**src/rtl/cdc_req_launcher.sv**
```systemverilog
// Source-side launcher for the clk_A->clk_B multi-bit synchronizer: holds each word on tx_data
// and runs a 4-phase req/ack handshake. Optional handshake watchdog under `CDC_TX_TIMEOUT_EN`.
module cdc_req_launcher #(
    parameter int WIDTH          = 4,
    parameter int SYNC_STAGES    = 2,
    parameter int TIMEOUT_CYCLES = 16
) (
    input  logic             clk_A,
    input  logic             rst_n,
    input  logic             s_valid,
    output logic             s_ready,
    input  logic [WIDTH-1:0] s_data,
    output logic [WIDTH-1:0] tx_data,
    output logic             tx_req,
    input  logic             ack_async,
    output logic             busy,
    output logic             err,
    input  logic             err_clr
);

    typedef enum logic [1:0] {IDLE, REQ, DROP} state_t;

    state_t                 state;
    logic [SYNC_STAGES-1:0] ack_sync;
    logic                   ack_s;
    logic                   req_timeout;
    logic                   drop_timeout;

    always_ff @(posedge clk_A or negedge rst_n) begin
        if (!rst_n) ack_sync <= '0;
        else        ack_sync <= {ack_sync[SYNC_STAGES-2:0], ack_async};
    end

    assign ack_s   = ack_sync[SYNC_STAGES-1];
    // A stale ack still high from the last transfer must drain before a new word is taken.
    assign s_ready = (state == IDLE) && !ack_s;
    assign busy    = (state != IDLE);

`ifdef CDC_TX_TIMEOUT_EN
    localparam int CW = $clog2(TIMEOUT_CYCLES + 1);
    localparam logic [CW-1:0] CNT_LAST = CW'(TIMEOUT_CYCLES - 1);

    logic [CW-1:0] cnt;
    logic          cnt_last;

    assign cnt_last     = (cnt == CNT_LAST);
    assign req_timeout  = (state == REQ)  && !ack_s && cnt_last;
    assign drop_timeout = (state == DROP) &&  ack_s && cnt_last;

    // Counter restarts whenever REQ or DROP is entered; leaving either state always clears it.
    always_ff @(posedge clk_A or negedge rst_n) begin
        if (!rst_n) begin
            cnt <= '0;
            err <= 1'b0;
        end else begin
            case (state)
                REQ:     cnt <= (ack_s || cnt_last)  ? '0 : cnt + 1'b1;
                DROP:    cnt <= (!ack_s || cnt_last) ? '0 : cnt + 1'b1;
                default: cnt <= '0;
            endcase
            if (err_clr)                     err <= 1'b0;
            if (req_timeout || drop_timeout) err <= 1'b1;
        end
    end
`else
    logic unused_err_clr;

    assign unused_err_clr = err_clr;
    assign req_timeout    = 1'b0;
    assign drop_timeout   = 1'b0;
    assign err            = 1'b0;
`endif

    always_ff @(posedge clk_A or negedge rst_n) begin
        if (!rst_n) begin
            state   <= IDLE;
            tx_data <= '0;
            tx_req  <= 1'b0;
        end else begin
            case (state)
                IDLE: begin
                    if (s_valid && s_ready) begin
                        tx_data <= s_data;
                        tx_req  <= 1'b1;
                        state   <= REQ;
                    end
                end
                REQ: begin
                    if (ack_s || req_timeout) begin
                        tx_req <= 1'b0;
                        state  <= DROP;
                    end
                end
                DROP: begin
                    if (!ack_s || drop_timeout) state <= IDLE;
                end
                default: begin
                    tx_req <= 1'b0;
                    state  <= IDLE;
                end
            endcase
        end
    end

endmodule

```
**config.mk**
```make
export PLATFORM = asap7
export DESIGN_NAME = cdc_req_launcher
export DESIGN_NICKNAME = d
export VERILOG_FILES = /design/src/rtl/cdc_req_launcher.sv
export SDC_FILE = /design/constraint.sdc
export NUM_CORES = 1
export LEC_CHECK = 0
export ABC_AREA = 1
export BUFFER_PORTS_ARGS = -buffer_cell BUFx2_ASAP7_75t_R
export CAP_MARGIN = 10
export CORE_MARGIN = 1
export CORE_UTILIZATION = 25
export CORNER = TC
export CTS_CLUSTER_DIAMETER = 10
export DETAILED_ROUTE_END_ITERATION = 8
export PLACE_DENSITY = 0.44
export SYNTH_ARGS = -nofsm -noshare
export SYNTH_HDL_FRONTEND = slang
export SYNTH_SLANG_ARGS = --single-unit
```
**constraint.sdc**
```tcl
# times in ps, capacitances in fF
create_clock -name clk_A -period 510 [get_ports clk_A]
set_clock_uncertainty 20 [all_clocks]
set_input_delay 102 -clock clk_A [delete_from_list [all_inputs] [get_ports clk_A]]
set_output_delay 102 -clock clk_A [all_outputs]
set_load 1 [all_outputs]
```
## Word-level counts from Yosys, hierarchy flattened

Cells that the tools add are included.

- Register bits: 9
- Output and inout port bits: 8
- Logic and storage cells: 25

- Eq/ne operators: 5
- Mux-type cells: 7
- Bitwise gates (word level): 1
- Reduce and logical (&&, ||, !) cells: 8

Operator list:

| cell | number |
|---|---|
| 2-bit 2-to-1 mux | 3 |
| 2-bit case mux with 3 select lines | 1 |
| 3-bit AND reduction | 2 |
| 2-bit inequality test, second input constant | 2 |
| 1-bit case mux with 3 select lines | 1 |
| 2-bit by 1-bit == test with 1-bit output, second input constant | 1 |
| 2-bit == test, second input constant | 1 |
| 1-bit logical AND | 2 |
| 2-bit logical NOT | 1 |
| 1-bit 2-to-1 mux | 2 |
| 2-bit by 1-bit inequality test with 1-bit output, second input constant | 1 |
| 2-bit AND reduction | 1 |
| 2-bit nonzero test | 1 |
| 1-bit logical NOT | 1 |
| 1-bit NOT | 1 |

## Logic depth before layout (Yosys ltp)

Gate-level depths: netlist of the first run.

- Word-level depth: 5
- Gate-level depth with buffers: 4
- Mapped depth without buffers: 4

## Worst setup path before layout of the first run

No wires, ideal clock.

- Kind: register -> output
- From: register state[1]
- To: output s_ready
- Arrival time: 128.4 ps
- Required time: 388.0 ps
- Slack: 259.6 ps
- Cell stages (with the launch flop): 3
- Path buffers: 0
- Cells stage by stage: DFFASRHQNx1 > NAND2x2 > NOR2x2

- Longest elaborated chain between the ends: 2

Ends and longest elaborated chain:

| item | line | text |
|---|---|---|
| from (decl) | 23 | `state_t state;` |
| from (signal assigned) | 76 | `state <= IDLE;` |
| from (signal assigned) | 85 | `state <= REQ;` |
| from (signal assigned) | 91 | `state <= DROP;` |
| 2-bit logical NOT | 36 | `assign s_ready = (state == IDLE) && !ack_s;` |
| 1-bit logical AND | 36 |  |
| to (decl) | 11 | `output logic s_ready,` |

Every way passes these cells.

## Worst setup path in the final report of the first run

Ends and elaborated chain as after synthesis.

==> metrics.cfg, run 1 <==
[timing]
tightest_slew_ps=81.7
setup_tns_ps=0
period_share_pct=63.7
max_clock_freq_ghz=3.08
timing_hold_violations_final=0
relSlewSlack_pct=74.5
rsz0062_at_grt=false
drv_slew=0
min_period_ps=325
finalSetupViolCount=0

[placed_design]
hpwl_um=85.1
place_congestion=0.461
numPortBuffers=14
placed_cells=100

[route]
wirelength_um=107
ant_nets=0
routedWlPerCell_um=1.03
dr.pass1.iters=2
route.vias.total=401
remaining_drc_errors=0
drtIter0Drc=13
vias_per_cell=3.86

[layout]
nFillCells=144
finish.net_count=76
layout_commonest_cell=BUFx2
final_cell_mix=BUFx2, INVx1, DFFASRHQNx1, TIEHIx1
fin_cells=104
area_growth_syn_to_layout_pct=38.0
diodes=0
drive_gt1_share_pct=40.9

[setup_path]
cp.arrival_ps=203
worst-path-buf-inv=1
crit_path_top_delay_cell=DFFASRHQNx1
crit_start=state[1]$_DFFE_PN0P_
cp_data_required_time_ps=388
reg2reg_from=state[0]$_DFFE_PN0P_
cpLargestDelayFamily=flip-flops
crit_chain=NAND2x2, NOR2x2, BUFx2
critPathKind=reg2out
end_kind=output port
critPathLaunchType=register
worst-path-max-fanout=5
max_stage_delay_ps=85

[clock_network]
path_clk_slew_ps=17
cts_hold_buf=0
cts_tree=done
cts_setup_buffers=0
cts_root_buf=BUFx2
htreeDepth=1
clk_path_buf_depth=2
cts_resized=0
cts_buffers=3
clk_latency_ps=38
cts.sinks=9

[global_route]
grt_pass1_vias=424
grt_max_degree=10
grt_pass1_wl_um=172
grt_overflow_total=0
grt_usage_pct=2.98

[pwr]
power.density_nw_per_um2=6060
cellLeakagePower_nw=4.85
ir_drop_mv=2.14

[die]
std_cell_rows=19
initial_utilization_pct=25.5
io_pins=17
fp.dieW_um=7.21
dieHeight_um=7.21
die-area_sq_um=52.0
coreArea_sq_um=26.6

[status]
outcome=completed

[synth]
syn-mean-instance-area_sq_um=0.162
ys_types=15
yosys_warnings=1
synth_seq_cells=9
synthesis.area_sq_um=6.79
synth_cells=42
yosysSeqAreaShare_pct=50.2

[worst_hold_path]
min_path_type=reg2reg
min_from=ack_sync[0]$_DFF_PN0_

[flow_run]
drv_cap=0

==> synth_stat cells <==
| master | instances | share of area [%] |
|---|---|---|
| TIEHIx1 | 1 | 0.64 |
| NAND3x1 | 1 | 2.4 |
| OA211x2 | 1 | 1.7 |
| DFFASRHQNx1 | 9 | 50 |
| BUFx2 | 1 | 1.1 |
| TIELOx1 | 1 | 0.64 |
| AOI21x1 | 5 | 8.6 |
| BUFx4f | 1 | 1.7 |
| INVx1 | 9 | 5.8 |
| NOR3x1 | 4 | 9.4 |
| NOR2x2 | 5 | 11 |
| OAI22x1 | 1 | 2.1 |
| NAND2x2 | 1 | 2.1 |
| AND2x2 | 1 | 1.3 |
| OA21x2 | 1 | 1.5 |
==> where the power goes <==
| group | switching (W) | internal, W | total, W |
|---|---|---|---|
| Sequential | 0.00000221 | 0.0000220 | 0.0000242 |
| Clock | 0.00000701 | 0.00000792 | 0.0000149 |
| Combinational | 0.00000972 | 0.00000792 | 0.0000176 |
| Total | 0.0000189 | 0.0000379 | 0.0000568 |
==> metal layers <==
layer / global-route usage, % / vias to the layer above / routed length [um]
M7: 0 / - / 0
M6: 0 / 0 / 0
M5: 2.35 / 0 / 11
M4: 3.03 / 13 / 12
M3: 4.69 / 24 / 43
M2: 5.11 / 199 / 40
M1: - / 165 / -
==> sequential cells by signal, indices dropped and copies added, names as in the netlist <==
register and flops:
tx_data 4, tx_req 1, state 2, ack_sync 2
==> path summary, 6_finish.rpt <==
check / cells past startpoint / to / slack (ps)
max in group asynchronous: 1 / tx_data[0]$_DFFE_PN0P_ / 416
worst min-delay path: 1 / ack_sync[1]$_DFF_PN0_ / 27
min in group asynchronous: 1 / tx_data[1]$_DFFE_PN0P_ / 40
worst min register to register: 1 / ack_sync[1]$_DFF_PN0_ / 27
worst max-delay path: 3 / s_ready / 185
worst max register to register: 3 / tx_data[1]$_DFFE_PN0P_ / 279
==> metrics by stage <==
step / cell area (sq um) / setup slack, ps / util (%) / hold WS [ps] / total power (W)
finish: 9.37 / 185 / 35.3 / 26.6 / 0.0000568
global route: 9.37 / 176 / 35.3 / 28.4 / 0.0000595
CTS: 9.37 / 183 / 35.3 / 27.0 / 0.0000579
detailed placement: 9.08 / 229 / 34.2 / 27.5 / 0.0000426
global placement: 9.08 / 229 / 34.2 / 26.9 / 0.0000425
floorplan: 7.14 / 260 / - / 26.6 / 0.0000369
==> cell families after synthesis <==
group                  Yosys count  share of synthesized area (%)
AND/OR/NAND/NOR                 12                           26.0
buffers and inverters           11                           8.58
flip-flops                       9                           50.2
AO/OA/AOI/OAI                    8                           13.9
other                            2                           1.29
==> area by class of cell <==
cell class	count	area, sq um	area share [%]
Clock buffer	4	0.292	3.11
Inverter	9	0.394	4.20
Multi-Input combinational cell	20	2.71	28.9
Sequential cell	9	3.41	36.4
Tap cell	38	1.11	11.8
Tie cell	10	0.437	4.67
Timing Repair Buffer	14	1.02	10.9
No activity file was read; power rests on OpenSTA's default activity.
==> run 2, diff against run 1 <==
- ABC_AREA: 1 -> 0
- PLACE_DENSITY: 0.44 -> 0.47
- clock period: 510 -> 280 ps (I/O delays scaled with it)
==> metrics.cfg, run 2 <==
[placed_design]
place_congestion=0.463  ; +0.48%
hpwl_um=67.1  ; -21%
numPortBuffers=14  ; unchanged

[global_route]
grt_pass1_wl_um=139  ; -19%
grt_pass1_vias=368  ; -13%
grt_usage_pct=2.68  ; -0.31 points
grt_max_degree=10  ; unchanged
grt_overflow_total=0  ; unchanged

[clock_network]
path_clk_slew_ps=17  ; about the same
clk_path_buf_depth=2  ; unchanged
cts_hold_buf=2  ; +2
clk_latency_ps=38  ; about the same
cts_root_buf=BUFx2
htreeDepth=1  ; unchanged
cts.sinks=9  ; unchanged
cts_tree=done
cts_setup_buffers=0  ; unchanged
cts_buffers=3  ; unchanged
cts_resized=0  ; unchanged

[pwr]
power.density_nw_per_um2=12600  ; +110%
ir_drop_mv=3.06  ; +43%
cellLeakagePower_nw=4.42  ; -8.8%

[synth]
synthArstFlopShare_pct=100  ; unchanged
synthesis.area_sq_um=5.64  ; -17%
synth_seq_cells=9  ; unchanged
synthMostInstantiatedCell=DFFASRHQNx1
yosysSeqAreaShare_pct=60.5  ; +10 points
synth.largest_area_cell=DFFASRHQNx1
ys_types=15  ; unchanged
synth_ff_type=DFFASRHQNx1
yosys_warnings=1  ; unchanged
synthTopCellsByArea=DFFASRHQNx1, INVx1, NOR2x1
yosys-top-cells-count=DFFASRHQNx1, INVx1, NOR2x1
syn-mean-instance-area_sq_um=0.152  ; -5.7%
synth_top_cell_area_share_pct=60.5  ; +10 points
synth_cells=37  ; -12%

[timing]
tightest_slew_ps=79.8  ; -1.95 ps
drv_slew=0  ; unchanged
period_share_pct=87.1
finalSetupViolCount=0  ; unchanged
min_period_ps=244
rsz0062_at_grt=false
setup_tns_ps=0  ; unchanged
timing_hold_violations_final=0  ; unchanged
relSlewSlack_pct=75.1  ; +0.61 points
max_clock_freq_ghz=4.10
hold_slack_ps=8.74  ; -17.9 ps

[die]
io_pins=17  ; unchanged
die-area_sq_um=45.6  ; -12%
std_cell_rows=17  ; -2
fp.dieW_um=6.75  ; -6.4%
coreArea_sq_um=21.6  ; -19%
dieHeight_um=6.75  ; -6.4%
initial_utilization_pct=26.2  ; +0.62 points

[layout]
drive_gt1_share_pct=41.3  ; +0.36 points
layout_commonest_cell=BUFx2
area_growth_syn_to_layout_pct=45.7
finish.net_count=73  ; -3.9%
final_cell_mix=BUFx2, DFFASRHQNx1, TIEHIx1
largest_register=tx_data
largest_reg_flops=4  ; unchanged
top_regs=tx_data: 4 flops, ack_sync: 2 flops, state: 2 flops
diodes=0  ; unchanged

[setup_path]
worst-path-max-fanout=6  ; +1
crit_chain=AND3x1, BUFx2
max_stage_delay_ps=78  ; -7 ps
crit_path_top_delay_cell=DFFASRHQNx1
critPathKind=reg2out
cp.arrival_ps=168  ; -35 ps
end_kind=output port
critPathLaunchType=register
cp_data_required_time_ps=204  ; -184 ps

[route]
wl_m2_um=27  ; -33%
remaining_drc_errors=0  ; unchanged
routedWlPerCell_um=0.856  ; -17%
drtIter0Drc=13  ; unchanged
route.vias.total=367  ; -8.5%
wl_m3_um=34  ; -21%
wl_m4_um=16  ; +33%
wirelength_um=83  ; -22%
ant_nets=0  ; unchanged
vias_per_cell=3.78  ; -1.9%
dr.pass1.iters=2  ; unchanged

[flow_run]
drv_cap=0  ; unchanged

[worst_hold_path]
min_path_type=in2async

[status]
outcome=completed

[run 2: power by group]
| part | leakage (nW) | switching, W | internal, W | total, W |
|---|---|---|---|---|
| Combinational | 2.59 | 0.0000121 | 0.0000175 | 0.0000296 |
| Sequential | 1.56 | 0.00000560 | 0.0000413 | 0.0000469 |
| Clock | 0.273 | 0.0000125 | 0.0000144 | 0.0000269 |
[run 2: layer usage]
metal | part of all wire [%] | global-route usage [%]
M4 | 19 | 3.18
M5 | 6.0 | 1.48
M3 | 41 | 4.47
M7 | 0 | 0
M2 | 33 | 4.41
M6 | 0 | 0
[run 2: cell families after synthesis]
logic type | synth area share (%)
other | 1.55
xor gates and xnor gates | 2.84
and+or+nand+nor | 12.7
AOI/OAI and AO/OA | 12.4
DFF | 60.5
buffers and inverters | 10.1
[run 2: critical path: cells and delay by family, from the launching register on]
| family | cells | cell delay (ps) |
|---|---|---|
| and+or+nand+nor | 1 | 33 |
| buffers and inverters | 1 | 19 |
| DFF | 1 | 78 |
[run 2: final timing paths]
check / cells after the start / from / end / slack, ps
hold / removal: 2 / rst_n / tx_data[2]$_DFFE_PN0P_ / 9
hold reg to reg: 1 / ack_sync[0]$_DFF_PN0_ / ack_sync[1]$_DFF_PN0_ / 27
setup / recovery: 2 / state[1]$_DFFE_PN0P_ / s_ready / 36
min in group clk_A: 2 / ack_async / ack_sync[0]$_DFF_PN0_ / 15
max in group asynchronous: 2 / rst_n / state[1]$_DFFE_PN0P_ / 217
setup reg to reg: 3 / state[0]$_DFFE_PN0P_ / tx_data[0]$_DFFE_PN0P_ / 58
[run 2: stage by stage]
stage,utilization [%],cell area (sq um),setup WS (ps),power [W],instances
2_1_floorplan,-,5.99,84.6,0.0000667,45
3_3_place_gp,36.1,7.79,60.6,0.0000771,91
3_5_place_dp,36.1,7.79,61.1,0.0000772,91
4_1_cts,38.1,8.22,35.2,0.000105,97
5_1_grt,38.1,8.22,30.0,0.000108,97
6_report,38.1,8.22,36.2,0.000103,97
[run 2: cell type report]
| cell class | instances | area, sq um |
|---|---|---|
| clock buffer | 4 | 0.292 |
| fill | 123 | 13.3 |
| inverter | 8 | 0.350 |
| multi-input combinational | 16 | 1.57 |
| sequential | 9 | 3.41 |
| tap | 34 | 0.991 |
| tie | 10 | 0.437 |
| timing repair buffer | 16 | 1.17 |
==> run 3, diff against run 2 <==
--- a/config.mk
+++ b/config.mk
@@ -15,2 +15,4 @@
 export DETAILED_ROUTE_END_ITERATION = 8
+export GPL_TIMING_DRIVEN = 0
+export MAX_ROUTING_LAYER = M5
 export PLACE_DENSITY = 0.47
--- a/constraint.sdc
+++ b/constraint.sdc
@@ -5,2 +5,2 @@
 set_output_delay 56 -clock clk_A [all_outputs]
-set_load 1 [all_outputs]
+set_load 5 [all_outputs]
==> metrics.cfg, run 3 (same netlist as run 2, synthesis figures left out) <==
[layout]
largest_reg_flops=4  ; unchanged
largest_register=tx_data
area_growth_syn_to_layout_pct=49.6
drive_gt1_share_pct=43.1  ; +1.8 points
diodes=0  ; unchanged
final_cell_mix=BUFx2, DFFASRHQNx1, TIEHIx1
finish.net_count=75  ; +2.7%
fin_util_pct=39.1  ; +1.0 points
top_regs=tx_data: 4 flops, ack_sync: 2 flops, state: 2 flops
fin_cells=99  ; +2.1%
layout_commonest_cell=BUFx2

[flow_run]
drv_cap=0  ; unchanged

[placed_design]
placed_cells=93  ; +2.2%
hpwl_um=68.3  ; +1.8%
numPortBuffers=14  ; unchanged
place_congestion=0.512  ; +11%
dp_slack_ps=71.0  ; +9.91 ps

[clock_network]
cts_buffers=3  ; unchanged
cts_setup_buffers=0  ; unchanged
htreeDepth=1  ; unchanged
cts_root_buf=BUFx2
path_clk_slew_ps=18  ; about the same
cts_resized=0  ; unchanged
cts_tree=done
clk_latency_ps=38  ; about the same
cts.sinks=9  ; unchanged
clk_path_buf_depth=2  ; unchanged
cts_hold_buf=2  ; unchanged

[timing]
tightest_slew_ps=57.9  ; -21.9 ps
min_period_ps=252  ; +8.67 ps
relSlewSlack_pct=81.9  ; +6.8 points
finalSetupViolCount=0  ; unchanged
timing_hold_violations_final=0  ; unchanged
worst_slack_ps=27.6  ; -8.67 ps
rsz0062_at_grt=false
setup_tns_ps=0  ; unchanged
drv_slew=0  ; unchanged
max_clock_freq_ghz=3.96  ; -3.4%
period_share_pct=90.2  ; +3.1 points

[route]
remaining_drc_errors=0  ; unchanged
ant_nets=0  ; unchanged
vias_per_cell=3.85  ; +1.7%
route.vias.total=381  ; +3.8%
wirelength_um=84  ; +1.2%
dr.pass1.iters=2  ; unchanged
drtIter0Drc=20  ; +7
wl_m2_um=33  ; +22%
routedWlPerCell_um=0.848  ; -0.84%
wl_m3_um=34  ; unchanged
wl_m4_um=11  ; -31%

[global_route]
grt_pass1_vias=371  ; +0.82%
grt_pass1_wl_um=147  ; +5.8%
grt_max_degree=10  ; unchanged
grt_overflow_total=0  ; unchanged
grt_usage_pct=3.67  ; +0.99 points

[die]
dieHeight_um=6.75  ; unchanged
coreArea_sq_um=21.6  ; unchanged
std_cell_rows=17  ; unchanged
io_pins=17  ; unchanged
fp.dieW_um=6.75  ; unchanged
initial_utilization_pct=26.2  ; unchanged
die-area_sq_um=45.6  ; unchanged

[status]
outcome=completed

[setup_path]
critPathKind=reg2out
critPathLaunchType=register
r2r_cells=4  ; +1
worst-path-max-fanout=6  ; unchanged
end_kind=output port
cp_data_required_time_ps=204  ; about the same
cp.arrival_ps=176  ; +9 ps

[pwr]
power.density_nw_per_um2=13900  ; +10%
cellLeakagePower_nw=4.85  ; +9.7%
ir_drop_mv=4.11  ; +34%

[worst_hold_path]
min_path_type=in2async

-- run 3: cell count changes in the layout (fill, tap and decap cells not counted), sizes merged --
cell,delta
BUF,+2
-- run 3: report_power, final --
| part | leakage (nW) | switching [W] | total [W] | internal [W] |
|---|---|---|---|---|
| combinational | 3.02 | 0.0000239 | 0.0000427 | 0.0000188 |
| clock | 0.273 | 0.0000131 | 0.0000275 | 0.0000144 |
| sequential | 1.56 | 0.00000554 | 0.0000469 | 0.0000413 |
-- run 3: final timing paths --
path                                        from                      to  slack, ps
max                         state[1]$_DFFE_PN0P_                 s_ready         28
min                                        rst_n   ack_sync[1]$_DFF_PN0_          8
max reg2reg                 state[1]$_DFFE_PN0P_  tx_data[0]$_DFFE_PN0P_         76
min reg2reg                ack_sync[0]$_DFF_PN0_   ack_sync[1]$_DFF_PN0_         27
max in group asynchronous                  rst_n  tx_data[3]$_DFFE_PN0P_        218
min in group clk_A                     ack_async   ack_sync[0]$_DFF_PN0_         14
-- run 3: per-stage QoR --
stage	area, sq um	hold WS, ps	total power [W]
detailed placement	8.00	27.8	0.0000903
CTS	8.44	7.86	0.000118
global placement	8.00	26.8	0.0000903
global route	8.44	5.97	0.000122
floorplan	5.99	14.8	0.0000784
finish	8.44	8.05	0.000117
-- run 3: metal layers --
| layer | global-route usage [%] | share of wire, % | up-vias |
|---|---|---|---|
| M1 | - | - | 155 |
| M2 | 5.39 | 39 | 193 |
| M3 | 4.62 | 40 | 23 |
| M4 | 2.69 | 13 | 10 |
| M5 | 1.48 | 6.0 | 0 |
| M6 | - | 0 | 0 |
| M7 | - | 0 | - |
-- run 3: critical path: stages (launching register included) --
cell	delay [ps]
DFFASRHQNx1	77
AND3x1	33
BUFx2	28
-- run 3: cell type report --
class                   instances  area (sq um)
plain buffers                   2         0.219
repair buffers                 16          1.17
clock buffers                   4         0.292
fillers                       138          13.1
inverters                       8         0.350
well taps                      34         0.991
tie cells                      10         0.437
multi-input cells              16          1.57
flip-flops and latches          9          3.41
